$ cat src/rtl/run_dump_pkg.sv
// Shared types and constants for the run/dump controller.
// Latency: n/a (declarations only).
// Backpressure: n/a (declarations only).
package run_dump_pkg;

    typedef enum logic [2:0] {
        RUN      = 3'd0,
        DUMP_REG = 3'd1,
        DUMP_MEM = 3'd2,
        END_REC  = 3'd3,
        DONE     = 3'd4
    } state_t;

    localparam logic [1:0] KIND_PC  = 2'd0;
    localparam logic [1:0] KIND_REG = 2'd1;
    localparam logic [1:0] KIND_MEM = 2'd2;
    localparam logic [1:0] KIND_END = 2'd3;

endpackage

$ cat src/rtl/dump_index_counter.sv
// Dump index counter: clear/advance with terminal-count flag, wraps to 0 on the last advance.
// Latency: index updates on the clock edge after i_advance; o_tc is combinational from the index.
// Backpressure: none of its own; the caller only advances on an accepted record.
// Ports: clk/rst (async, active-high), i_clear forces 0, i_advance steps the index,
//        i_last is the terminal value, o_idx the current index, o_tc = (o_idx == i_last).
module dump_index_counter #(
    parameter int W = 5
) (
    input  logic         clk,
    input  logic         rst,
    input  logic         i_clear,
    input  logic         i_advance,
    input  logic [W-1:0] i_last,
    output logic [W-1:0] o_idx,
    output logic         o_tc
);

    logic [W-1:0] r_idx;

    always_ff @(posedge clk or posedge rst) begin
        if (rst) begin
            r_idx <= '0;
        end else if (i_clear || (i_advance && o_tc)) begin
            // Wrapping at the terminal count leaves the index at 0 for the next phase.
            r_idx <= '0;
        end else if (i_advance) begin
            r_idx <= r_idx + 1'b1;
        end
    end

    assign o_idx = r_idx;
    assign o_tc  = (r_idx == i_last);

endmodule

$ cat src/rtl/run_dump_controller.sv
// Run/termination and state-dump controller around a single-cycle machine: PC trace while running,
// then register, memory-window and end records after a halt instruction or cycle-limit timeout.
// Latency: records are combinational from state; one dump record at most per cycle.
// Backpressure: out_ready low stalls the machine (halt) during RUN and holds the current record otherwise.
// Ports: clk/reset (async, active-high); pc/inst from the machine; halt freezes the machine;
//        rf_raddr/rf_rdata and mem_raddr/mem_rdata are combinational debug reads;
//        out_valid/out_ready/out_kind/out_data form the record stream; done/timeout are sticky status.
module run_dump_controller
    import run_dump_pkg::*;
#(
    parameter int                 DATA_W     = 32,
    parameter int                 NUM_REGS   = 32,
    parameter int                 ADDR_W     = 32,
    parameter logic [ADDR_W-1:0]  MEM_BASE   = 'h4000,
    parameter int                 MEM_WORDS  = 4,
    parameter int                 MAX_CYCLES = 64,
    parameter logic [DATA_W-1:0]  HALT_INST  = '0,
    parameter bit                 TRACE_PC   = 1'b1,
    localparam int                RA_W       = (NUM_REGS > 1) ? $clog2(NUM_REGS) : 1
) (
    input  logic              clk,
    input  logic              reset,
    input  logic [DATA_W-1:0] pc,
    input  logic [DATA_W-1:0] inst,
    output logic              halt,
    output logic [RA_W-1:0]   rf_raddr,
    input  logic [DATA_W-1:0] rf_rdata,
    output logic [ADDR_W-1:0] mem_raddr,
    input  logic [DATA_W-1:0] mem_rdata,
    output logic              out_valid,
    input  logic              out_ready,
    output logic [1:0]        out_kind,
    output logic [DATA_W-1:0] out_data,
    output logic              done,
    output logic              timeout
);

    localparam int CW     = $clog2(MAX_CYCLES + 1);
    localparam int IDX_MX = (NUM_REGS > MEM_WORDS) ? NUM_REGS : MEM_WORDS;
    localparam int IW     = (IDX_MX > 2) ? $clog2(IDX_MX) : 1;

    localparam logic [IW-1:0] LAST_REG = IW'(NUM_REGS - 1);
    localparam logic [IW-1:0] LAST_MEM = (MEM_WORDS > 0) ? IW'(MEM_WORDS - 1) : '0;
    localparam logic [CW-1:0] LAST_CYC = CW'(MAX_CYCLES - 1);

    state_t              r_state;
    state_t              w_state_nxt;
    logic [CW-1:0]       r_cycle_cnt;
    logic                r_timeout;
    logic                r_done;

    logic [IW-1:0]       w_idx;
    logic                w_idx_tc;
    logic [IW-1:0]       w_idx_last;
    logic                w_idx_adv;

    logic                w_valid;
    logic [1:0]          w_kind;
    logic [DATA_W-1:0]   w_data;
    logic [RA_W-1:0]     w_rf_raddr;
    logic [ADDR_W-1:0]   w_mem_raddr;

    logic                w_run_stall;
    logic                w_advance;
    logic                w_accept;
    logic                w_is_halt;
    logic                w_at_limit;

    // While running, the only reason to hold the machine is an unaccepted trace record.
    assign w_run_stall = TRACE_PC & ~out_ready;
    assign w_advance   = (r_state == RUN) & ~w_run_stall;
    assign w_accept    = w_valid & out_ready;
    assign w_is_halt   = (inst == HALT_INST);
    assign w_at_limit  = (r_cycle_cnt == LAST_CYC);

    assign w_idx_last  = (r_state == DUMP_MEM) ? LAST_MEM : LAST_REG;
    assign w_idx_adv   = w_accept & ((r_state == DUMP_REG) | (r_state == DUMP_MEM));

    dump_index_counter #(
        .W (IW)
    ) u_idx (
        .clk       (clk),
        .rst       (reset),
        .i_clear   (r_state == RUN),
        .i_advance (w_idx_adv),
        .i_last    (w_idx_last),
        .o_idx     (w_idx),
        .o_tc      (w_idx_tc)
    );

    always_ff @(posedge clk or posedge reset) begin
        if (reset) begin
            r_state <= RUN;
        end else begin
            r_state <= w_state_nxt;
        end
    end

    always_comb begin
        w_state_nxt = r_state;
        w_valid     = 1'b0;
        w_kind      = KIND_PC;
        w_data      = '0;
        w_rf_raddr  = '0;
        w_mem_raddr = '0;
        case (r_state)
            RUN: begin
                w_valid = TRACE_PC;
                w_kind  = KIND_PC;
                w_data  = pc;
                // The halt instruction takes priority over the cycle limit.
                if (w_advance && (w_is_halt || w_at_limit)) begin
                    w_state_nxt = DUMP_REG;
                end
            end
            DUMP_REG: begin
                w_valid    = 1'b1;
                w_kind     = KIND_REG;
                w_rf_raddr = w_idx[RA_W-1:0];
                w_data     = rf_rdata;
                if (w_accept && w_idx_tc) begin
                    w_state_nxt = (MEM_WORDS == 0) ? END_REC : DUMP_MEM;
                end
            end
            DUMP_MEM: begin
                w_valid     = 1'b1;
                w_kind      = KIND_MEM;
                w_mem_raddr = MEM_BASE + ADDR_W'(w_idx);
                w_data      = mem_rdata;
                if (w_accept && w_idx_tc) begin
                    w_state_nxt = END_REC;
                end
            end
            END_REC: begin
                w_valid = 1'b1;
                w_kind  = KIND_END;
                w_data  = DATA_W'({r_timeout, r_cycle_cnt});
                if (w_accept) begin
                    w_state_nxt = DONE;
                end
            end
            DONE: begin
                w_state_nxt = DONE;
            end
            default: begin
                w_state_nxt = RUN;
            end
        endcase
    end

    always_ff @(posedge clk or posedge reset) begin
        if (reset) begin
            r_cycle_cnt <= '0;
            r_timeout   <= 1'b0;
            r_done      <= 1'b0;
        end else begin
            // The terminating cycle is counted too, so the end record carries the full run length.
            if (w_advance) begin
                r_cycle_cnt <= r_cycle_cnt + 1'b1;
                if (w_at_limit && !w_is_halt) begin
                    r_timeout <= 1'b1;
                end
            end
            if ((r_state == END_REC) && w_accept) begin
                r_done <= 1'b1;
            end
        end
    end

    // Reset gates the combinational controls so the machine and sink see idle immediately.
    assign halt      = ~reset & ((r_state != RUN) | w_run_stall);
    assign out_valid = ~reset & w_valid;
    assign out_kind  = w_kind;
    assign out_data  = w_data;
    assign rf_raddr  = w_rf_raddr;
    assign mem_raddr = w_mem_raddr;
    assign done      = r_done;
    assign timeout   = r_timeout;

endmodule
$ cat config.mk
export PLATFORM = asap7
export DESIGN_NAME = run_dump_controller
export DESIGN_NICKNAME = d
export VERILOG_FILES = /design/src/rtl/run_dump_pkg.sv /design/src/rtl/dump_index_counter.sv /design/src/rtl/run_dump_controller.sv
export SDC_FILE = /design/constraint.sdc
export NUM_CORES = 1
export LEC_CHECK = 0
export ABC_AREA = 1
export BUFFER_PORTS_ARGS = -buffer_cell BUFx3_ASAP7_75t_R
export CAP_MARGIN = 30
export CORE_MARGIN = 3
export CORE_UTILIZATION = 41
export CORNER = TC
export CTS_BUF_LIST = BUFx16f_ASAP7_75t_R
export DETAILED_ROUTE_END_ITERATION = 7
export GPL_TIMING_DRIVEN = 0
export PLACE_DENSITY = 0.92
export SLEW_MARGIN = 20
export SYNTH_ARGS = -nofsm -noshare
export SYNTH_HDL_FRONTEND = slang
export SYNTH_HIERARCHICAL = 1
export SYNTH_MINIMUM_KEEP_SIZE = 0
export SYNTH_SLANG_ARGS = --single-unit
$ cat constraint.sdc
# times in ps, capacitances in fF
create_clock -name clk -period 520 [get_ports clk]
set_clock_uncertainty 15 [all_clocks]
set_input_delay 26 -clock clk [delete_from_list [all_inputs] [get_ports clk]]
set_output_delay 26 -clock clk [all_outputs]
set_load 1 [all_outputs]
==> results of run 1 <==
## area by class of cell
class	count	area, um2
tie cells	45	1.97
plain buffers	40	3.02
clock buffers	3	0.962
fillers	393	20.7
repair buffers	181	15.8
flip-flops and latches	17	6.44
clock inverters	1	0.0583
well taps	62	1.81
inverters	32	1.53
multi-input cells	182	19.6
## power groups by stage
| stage | logic, uW | registers, uW | clock network [uW] |
|---|---|---|---|
| 3_3_place_gp | 426 | 84.0 | 0 |
| 5_1_grt | 454 | 85.3 | 57.9 |
| 2_1_floorplan | 279 | 82.7 | 0 |
| 4_1_cts | 434 | 84.2 | 56.5 |
| 6_report | 432 | 84.3 | 55.9 |
| 3_5_place_dp | 433 | 84.8 | 0 |
## state kept, by name (all words and copies together), names as in the netlist
| signal | flops |
|---|---|
| r_state | 3 |
| done | 1 |
| r_cycle_cnt | 7 |
| u_idx/o_idx | 5 |
| timeout | 1 |
## timing repair
item	in CTS	in global routing
gates resized for setup	0	0
endpoints found under the hold margin	6	0
setup endpoints to repair	0	0
hold buffers	2	0
setup buffers	0	0
## routing by layer
layer / vias up / wire length (um)
M7: - / 1
M6: 2 / 0
M5: 2 / 122
M4: 81 / 360
M3: 348 / 536
M2: 1709 / 449
M1: 1322 / -
## per-stage QoR
| stage | total power (uW) | setup slack, ps |
|---|---|---|
| floorplan | 362 | 94.9 |
| global placement | 510 | 68.2 |
| detailed placement | 517 | 64.4 |
| CTS | 574 | 66.2 |
| global route | 598 | 45.2 |
| finish | 572 | 63.2 |
## layout by cell type, fill, tap and decap left out, types with 16 or more instances in the layout
cell,count
TIEHIx1,19
AO21x1,24
BUFx3,181
NAND2x1,16
AO32x1,20
NOR2x1,38
TIELOx1,26
DFFASRHQNx1,17
INVx1,27
BUFx2,39
## cell families (layout without fill, tap and decap cells)
family	count (synthesis)	after routing
AO/OA/AOI/OAI	78	78
flip-flops	17	17
other	3	45
AND/OR/NAND/NOR	92	92
buffers and inverters	72	257
XOR/XNOR	12	12
## final timing paths
check	start	endpoint	cells after the start
worst max-delay path	r_state[1]	r_state[0]	16
worst min-delay path	reset	u_idx/o_idx[0]	3
worst max register to register	r_state[1]	r_state[0]	16
worst min register to register	done	done	2
max in group asynchronous	reset	r_state[1]	3
min in group clk	out_ready	done	3
## worst max-delay path: stages, from the launching register on
cell and delay (ps):
DFFASRHQNx1 58, BUFx6f 26, INVx2 9, AND3x1 36
BUFx2 38, BUFx3 32, INVx1 23, XOR2x2 37
AND2x2 22, INVx1 14, NOR2x1 14, INVx1 10
OR3x1 32, AOI22x1 27, OAI21x1 27, NOR2x1 17
NOR2x1 11
==> summary.md, run 1 <==
| Metric | Value |
|---|---|
| Outcome | `completed` |
| PwrDens | `11200 mW/mm2` |
| Compound-Gate Fraction of Synth Area | `28.9%` |
| Setup TNS Final | `0 ps` |
| Leading post-synthesis cells by cell area | `DFFASRHQNx1 21%, NOR2x1 11%, BUFx2 8.8%` |
| CP Capture Type | `register` |
| Pin count of the biggest net entering global routing | `14` |
| Post-Syn Area | `30.7 um2` |
| Routed WL | `1470 um` |
| Peak VDD IR | `3.22 mV` |
| Clock transition at path regs | `9 ps` |
| Final Cycle Share | `87.9%` |
| Seq/Total Area, Yosys | `21.0%` |
| GP Congestion | `0.538` |
| Adder-cell share of the synthesized area | `0%` |
| Clock sinks | `17` |
| Via count | `3464` |
| Worst hold path type | `input port to asynchronous set/reset pin` |
| Fin cells | `563` |
| Largest area contributor in the netlist | `DFFASRHQNx1` |
| Diode count | `0` |
| Clock power frac | `9.8%` |
| Vias in the first global route | `3260` |
| Vias/cell | `6.15` |
| Synth top area share | `21.0%` |
| YS warnings | `33` |
| Min Tclk post-route | `457 ps` |
| Cell count after placement | `557` |
| Final Max Slew Viols | `0` |
| FFs w/ async S/R, synth | `100%` |
| Max-slew headroom | `66.7%` |
| Die height | `14.7 um` |
| DP Area | `50.0 um2` |
| # IOs | `206` |
| M2 Use GR | `14.5%` |
| # rows | `31` |
| Fmax | `2190 MHz` |
| Root buf cell | `BUFx16f` |
| Most frequent cell after synthesis | `NOR2x1` |
| Yosys reg bits | `17` |
| Share of power burned in registers | `14.7%` |
| Final ANT Viol Nets | `0` |
| Top Usage Layer GRT | `M2` |
| Arrival time worst endpoint | `472 ps` |
| Main flop type after synthesis | `DFFASRHQNx1` |
| Data required, critical path | `535 ps` |
| Startpoint types | `register` |
| Share of cells above drive strength 1 | `52.3%` |
| GRT overflow | `0` |
| Final Instance Area | `51.2 um2` |
| CTS max path bufs | `2` |
| Layout overhead on the synthesized area | `66.7%` |
| Cells after synthesis | `274` |
| Total CTS buffers | `3` |
| Xor and xnor fraction of the mapped netlist area | `6.41%` |
| Final #Nets | `633` |
| M3 Use GR | `12.9%` |
| Grt M4 use | `7.67%` |
| Final Setup Violations | `0` |
| Final core occ | `71.2%` |
| CP Class | `register to register` |
| Sw power | `242 uW` |
| Total GRT Usage | `7.74%` |
| Initial Utilization | `42.7%` |
| Drt drc | `0` |
| Synth cell types | `33` |
| Skew-Pair Late Insertion Delay | `36 ps` |
| RSZ-0062 raised after global routing | `no` |
| Reg-to-reg slack, setup | `63 ps` |
| WHS | `4.10 ps` |
| H-tree levels | `1` |
| Synth top cells by count | `38 x NOR2x1, 37 x BUFx2, 27 x INVx1` |
| Internal power | `330 uW` |
| Leak Pwr | `0.0449 uW` |
| PortBufs | `179` |
| DRT Pass-1 Iters | `4` |
| Combinational family with the most area after synthesis | `compound AO/OA/AOI/OAI gates` |
| TritonCTS clock tree | `done` |
| Worst Max-Slew Pin Slew | `107 ps` |
| DR WL/cell | `2.61 um` |
| Sw Ratio | `42.4%` |
| Die area | `215 um2` |
| Die width | `14.7 um` |
| Maxcap violations | `0` |
| Simple-gate area share of the yosys netlist | `28.4%` |
| Comb power frac | `75.5%` |
| Final hold vios | `0` |
| Core Footprint | `71.9 um2` |
| Mapped Avg Cell Area | `0.112 um2` |
| Maximum fanout along the worst path | `10` |
| HPWL Detailed | `1350 um` |
| Drt first-iter violations | `66` |
| Global-route wire length before repair | `2030 um` |
No activity file was read; power rests on OpenSTA's default activity.
==> run 2: changes to the inputs <==
- CORE_ASPECT_RATIO: not set -> 0.8
==> summary.md, run 2 (same netlist as run 1, synthesis figures left out) <==
| Metric | Value |
|---|---|
| Outcome | `completed` |
| CP Class | `register to register` |
| Most frequent cells in the layout | `181 x BUFx3, 39 x BUFx2, 38 x NOR2x1` |
| Vias in the first global route | `3347 (+2.7%)` |
| Diode count | `0 (unchanged)` |
| Total GRT Usage | `7.97% (+0.23 points)` |
| Sequential cell area | `6.44 um2 (unchanged)` |
| Clock sinks | `17 (unchanged)` |
| Initial Utilization | `43.8% (+1.1 points)` |
| Arrival time worst endpoint | `478 ps (+7 ps)` |
| CP Capture Type | `register` |
| FILL cells | `400 (+1.8%)` |
| Via count | `3510 (+1.3%)` |
| HPWL Detailed | `1360 um (+1.2%)` |
| Multi-input gate area | `19.6 um2 (unchanged)` |
| H-tree levels | `1 (unchanged)` |
| Drt drc | `0 (unchanged)` |
| Final #Nets | `633 (unchanged)` |
| Final Cycle Share | `88.8% (+0.94 points)` |
| Startpoint types | `register` |
| # rows | `27 (-13%)` |
| Root buf cell | `BUFx16f` |
| Core Footprint | `70.1 um2 (-2.5%)` |
| Share of cells above drive strength 1 | `52.3% (unchanged)` |
| RSZ-0062 raised after global routing | `no` |
| GP Congestion | `0.554 (+3.0%)` |
| Leak Pwr | `0.0449 uW (unchanged)` |
| Largest Register | `r_cycle_cnt` |
| Peak VDD IR | `4.05 mV (+26%)` |
| Crit-path slowest cell | `DFFASRHQNx1` |
| Total CTS buffers | `3 (unchanged)` |
| DRT Pass-1 Iters | `2 (-2)` |
| Layout overhead on the synthesized area | `65.9%` |
| Data required, critical path | `537 ps (+2 ps)` |
| Max-slew headroom | `63.1% (-3.6 points)` |
| Skew-Pair Late Insertion Delay | `37 ps (about the same)` |
| PortBufs | `179 (unchanged)` |
| Final ANT Viol Nets | `0 (unchanged)` |
| Setup TNS Final | `0 ps (unchanged)` |
| CTS max path bufs | `2 (unchanged)` |
| Maxcap violations | `0 (unchanged)` |
| Die width | `15.7 um (+7.0%)` |
| PwrDens | `11300 mW/mm2 (+0.97%)` |
| Reg-to-reg slack, setup | `58 ps (-5 ps)` |
| DR WL/cell | `2.72 um (+3.9%)` |
| Vias/cell | `6.32 (+2.8%)` |
| Final Instance Area | `50.9 um2 (-0.46%)` |
| Min Tclk post-route | `462 ps (+4.91 ps)` |
| Final Max Slew Viols | `0 (unchanged)` |
| CP peak stage delay | `58 ps (about the same)` |
| Pin count of the biggest net entering global routing | `14 (unchanged)` |
| GRT overflow | `0 (unchanged)` |
| DP Area | `49.8 um2 (-0.47%)` |
| Fmax | `2170 MHz (-1.1%)` |
| Crit-path cells | `BUFx6f, INVx2, AND3x1, BUFx2, BUFx3, INVx1, XOR2x2, AND2x2, INVx1, NOR2x1, INVx1, OR3x1, AOI22x1, OAI21x1, NOR2x1, NOR2x1` |
| Routed WL | `1510 um (+2.4%)` |
| Leading cell type in the layout, fill and taps excluded | `BUFx3` |
| Global-route wire length before repair | `2110 um (+3.7%)` |
| Worst hold path type | `input port to asynchronous set/reset pin` |
| TritonCTS clock tree | `done` |
| Final Setup Violations | `0 (unchanged)` |
| Die height | `13.7 um (-6.2%)` |
| Final hold vios | `0 (unchanged)` |
| Clock transition at path regs | `11 ps (+2 ps)` |
| Drt first-iter violations | `145 (+120%)` |
| Max reg flops | `7 (unchanged)` |
| Maximum fanout along the worst path | `10 (unchanged)` |
| Die area | `215 um2 (+0.31%)` |
| Worst Max-Slew Pin Slew | `118 ps (+11.7 ps)` |
| # IOs | `206 (unchanged)` |
## run 2: cell counts in the layout (fill, tap and decap cells not counted)
Identical to the previous run, type by type.
## run 2: final cells by class
type,count,share of cell area [%]
Clock inverter,1,0.114
Tie cell,45,3.86
Timing Repair Buffer,181,31.0
Clock buffer,3,1.89
Inverter,32,3.01
Sequential cell,17,12.7
Multi-Input combinational cell,182,38.4
Tap cell,54,3.09
Buffer,40,5.92
## run 2: worst paths after layout
| kind | cells after the start | end | from |
|---|---|---|---|
| setup / recovery | 16 | r_state[1] | r_state[1] |
| hold / removal | 3 | u_idx/o_idx[3] | reset |
| setup reg to reg | 16 | r_state[1] | r_state[1] |
| hold reg to reg | 2 | done | done |
| max in group asynchronous | 3 | timeout | reset |
| min in group clk | 3 | done | out_ready |
## run 2: worst max-delay path, delay by kind of cell, from the launching register on
kind            cells  cell delay, ps
xor+xnor            1              37
flops               1              58
compound gates      2              58
simple gates        6             132
buf+inv             7             151
## run 2: repair_timing
action	in CTS	in global routing
hold endpoints to repair	6	0
setup buffers	0	0
resized for setup	0	0
hold buffers	2	0
## run 2: where the power goes
part	total, uW	switching, uW	internal [uW]
Sequential	84.4	20.5	63.9
Combinational	433	208	226
Clock	57.4	17.0	40.4
Total	575	245	330
## run 2: metrics by stage
step	hold WS, ps	utilization (%)	cells	total power [uW]	setup slack [ps]
4_1_cts	1.61	72.7	555	576	60.1
3_5_place_dp	22.0	71.0	549	517	63.8
6_report	1.12	72.7	555	575	58.3
2_1_floorplan	0.507	-	316	362	94.9
3_3_place_gp	21.2	71.0	549	511	67.6
5_1_grt	2.47	72.7	555	596	40.4
## run 2: layer usage
| metal | vias to the layer above | track usage, % | routed length (um) |
|---|---|---|---|
| M1 | 1322 | - | - |
| M2 | 1737 | 13.4 | 424 |
| M3 | 333 | 13.6 | 586 |
| M4 | 118 | 7.92 | 323 |
| M5 | 0 | 4.86 | 172 |
| M6 | 0 | 0 | 0 |
| M7 | - | 0 | 0 |
==> run 3: changes to the inputs <==
- CORE_UTILIZATION: 41 -> 37
- PLACE_DENSITY: 0.92 -> 0.88
- clock period: 520 -> 380 ps (I/O delays scaled with it)
==> summary.md, run 3 (same netlist as run 1, synthesis figures left out) <==
| Metric | Value |
|---|---|
| Outcome | `completed` |
| Maximum fanout along the worst path | `10 (unchanged)` |
| HPWL Detailed | `1350 um (-1.3%)` |
| Diode count | `0 (unchanged)` |
| # rows | `29 (+7.4%)` |
| Max-slew headroom | `65.7% (+2.7 points)` |
| Skew-Pair Late Insertion Delay | `36 ps (about the same)` |
| Die area | `229 um2 (+6.3%)` |
| Initial Utilization | `38.6% (-5.2 points)` |
| GP Congestion | `0.555 (+0.33%)` |
| Via count | `3453 (-1.6%)` |
| Data required, critical path | `395 ps (-142 ps)` |
| PortBufs | `179 (unchanged)` |
| Vias in the first global route | `3312 (-1.0%)` |
| DR WL/cell | `2.63 um (-3.2%)` |
| Final #Nets | `638 (+0.79%)` |
| Critical path's most frequent cell | `NOR2x1` |
| Arrival time worst endpoint | `382 ps (-96 ps)` |
| Die height | `14.1 um (+3.0%)` |
| Crit-path cells | `BUFx6f, INVx2, AND3x4, BUFx12f, INVx5, XNOR2x2, NOR2x1, NAND2x1, NOR2x1, INVx1, OR3x1, AOI22x1, OAI21x1, NOR2x1, NOR2x1` |
| Reg2reg path depth | `15 (-1)` |
| Final Max Slew Viols | `0 (unchanged)` |
| Hold Startpoint | `out_ready` |
| Clock transition at path regs | `9 ps (about the same)` |
| Critical R2R Capture | `r_state[0]` |
| Total GRT Usage | `7.36% (-0.61 points)` |
| H-tree levels | `1 (unchanged)` |
| Post-cts sizing count | `0 (unchanged)` |
| Vias/cell | `6.12 (-3.2%)` |
| Buf/Inv on CP | `5 (-2)` |
| Leading cell type in the layout, fill and taps excluded | `BUFx3` |
| Largest Register | `r_cycle_cnt` |
| Peak VDD IR | `6.38 mV (+57%)` |
| Startpoint types | `register` |
| Die width | `16.2 um (+3.3%)` |
| Worst hold endpoint | `done` |
| Layout overhead on the synthesized area | `69.1%` |
| Hold depth | `3` |
| Min Tclk post-route | `368 ps (-94.1 ps)` |
| Core Footprint | `79.5 um2 (+13%)` |
| Final Setup Violations | `0 (unchanged)` |
| Final Cycle Share | `96.7% (+8.0 points)` |
| Reg-to-reg slack, setup | `12 ps (-46 ps)` |
| CP Class | `register to register` |
| CP peak stage delay | `56 ps (-2 ps)` |
| Drt first-iter violations | `171 (+18%)` |
| Total CTS buffers | `3 (unchanged)` |
| Setup WS post-layout | `12.4 ps (-45.9 ps)` |
| PwrDens | `15500 mW/mm2 (+38%)` |
| CP Capture Type | `register` |
| Worst hold path type | `input port to register` |
| Clock sinks | `17 (unchanged)` |
| # IOs | `206 (unchanged)` |
| Maxcap violations | `0 (unchanged)` |
| Final ANT Viol Nets | `0 (unchanged)` |
| FILL cells | `404 (+1.0%)` |
| Crit-path slowest cell | `DFFASRHQNx1` |
| GRT overflow | `0 (unchanged)` |
| Final Instance Area | `51.9 um2 (+1.9%)` |
| Worst Max-Slew Pin Slew | `110 ps (-8.51 ps)` |
| Fmax | `2720 MHz (+26%)` |
| TritonCTS clock tree | `done` |
| Share of cells above drive strength 1 | `53.4% (+1.1 points)` |
| RSZ-0062 raised after global routing | `no` |
| Critical register-to-register path startpoint | `r_state[1]` |
| Routed WL | `1480 um (-1.7%)` |
| Dpl ws | `-19.7 ps (-83.5 ps)` |
| Max reg flops | `7 (unchanged)` |
| Final hold vios | `0 (unchanged)` |
| Drt drc | `0 (unchanged)` |
| Leak Pwr | `0.0464 uW (+3.2%)` |
| DRT Pass-1 Iters | `4 (+2)` |
| CTS max path bufs | `2 (unchanged)` |
| Root buf cell | `BUFx16f` |
| Pin count of the biggest net entering global routing | `14 (unchanged)` |
| DP Area | `50.4 um2 (+1.2%)` |
| Global-route wire length before repair | `2060 um (-2.1%)` |
| Most frequent cells in the layout | `185 x BUFx3, 39 x BUFx2, 38 x NOR2x1` |
| Largest delay share family, worst path | `simple AND/OR/NAND/NOR gates` |
run 3: cell types whose count changed in the layout (fill, tap and decap cells not counted):
cell	delta
BUFx12f	+1
AND2x2	-1
BUFx3	+4
INVx5	+1
INVx1	-2
INVx2	+1
AND3x4	+1
AND3x1	-1
AND2x4	+1
run 3: worst max-delay path by stage:
| stage | start | end | slack (ps) | depth (start not counted) |
|---|---|---|---|---|
| 3_5_place_dp | r_state[0] | r_state[2] | -20 | 13 |
| 4_1_cts | r_state[1] | r_state[0] | 11 | 15 |
| 6_report | r_state[1] | r_state[0] | 12 | 15 |
| 5_1_grt | r_state[1] | r_state[0] | 2 | 15 |
| 2_1_floorplan | r_state[0] | r_state[2] | -0.2 | 13 |
| 3_3_place_gp | r_state[0] | r_state[2] | -18 | 13 |
run 3: stage by stage:
| stage | instances | total power (uW) | hold slack [ps] | TNS [ps] | utilization (%) |
|---|---|---|---|---|---|
| 3_5_place_dp | 553 | 722 | 16.4 | -56.8 | 63.4 |
| 3_3_place_gp | 553 | 715 | 15.8 | -53.9 | 63.4 |
| 4_1_cts | 563 | 805 | 9.06 | 0 | 65.2 |
| 6_report | 564 | 806 | 10.2 | 0 | 65.3 |
| 2_1_floorplan | 316 | 511 | -6.49 | -0.199 | - |
| 5_1_grt | 564 | 841 | 10.0 | 0 | 65.3 |
run 3: per-layer routing:
layer / wire length, um / vias to the layer above / global-route usage (%)
M6: 0 / 0 / 0
M4: 353 / 84 / 7.50
M5: 149 / 0 / 4.08
M7: 0 / - / 0
M1: - / 1332 / -
M2: 462 / 1698 / 13.7
M3: 516 / 339 / 11.6
run 3: area by class of cell:
class | instances | area, um2 | area share (%)
Inverter | 32 | 1.60 | 3.09
Tap cell | 58 | 1.69 | 3.26
Clock buffer | 3 | 0.962 | 1.85
Timing Repair Buffer | 187 | 16.3 | 31.4
Sequential cell | 17 | 6.44 | 12.4
Multi-Input combinational cell | 182 | 19.8 | 38.1
Buffer | 39 | 3.12 | 6.01
Tie cell | 45 | 1.97 | 3.79
Clock inverter | 1 | 0.0583 | 0.112
run 3: report_power, final:
group | switching, uW | leakage, uW | internal, uW
registers | 25.7 | 0.00296 | 87.5
clock network | 21.5 | 0.00159 | 55.2
logic | 290 | 0.0418 | 326
total | 337 | 0.0464 | 469
run 3: worst min-delay path, delay by kind of cell:
kind / cells / cell delay [ps]
buffers and inverters: 2 / 33
AO/OA/AOI/OAI: 1 / 20
run 3: repair_timing:
| action | in CTS | in global routing |
|---|---|---|
| pin swaps | 1 | 3 |
| hold buffers | 3 | 0 |
| setup buffers | 4 | 1 |
| setup endpoints to repair | 3 | 1 |
| endpoints found under the hold margin | 18 | 0 |
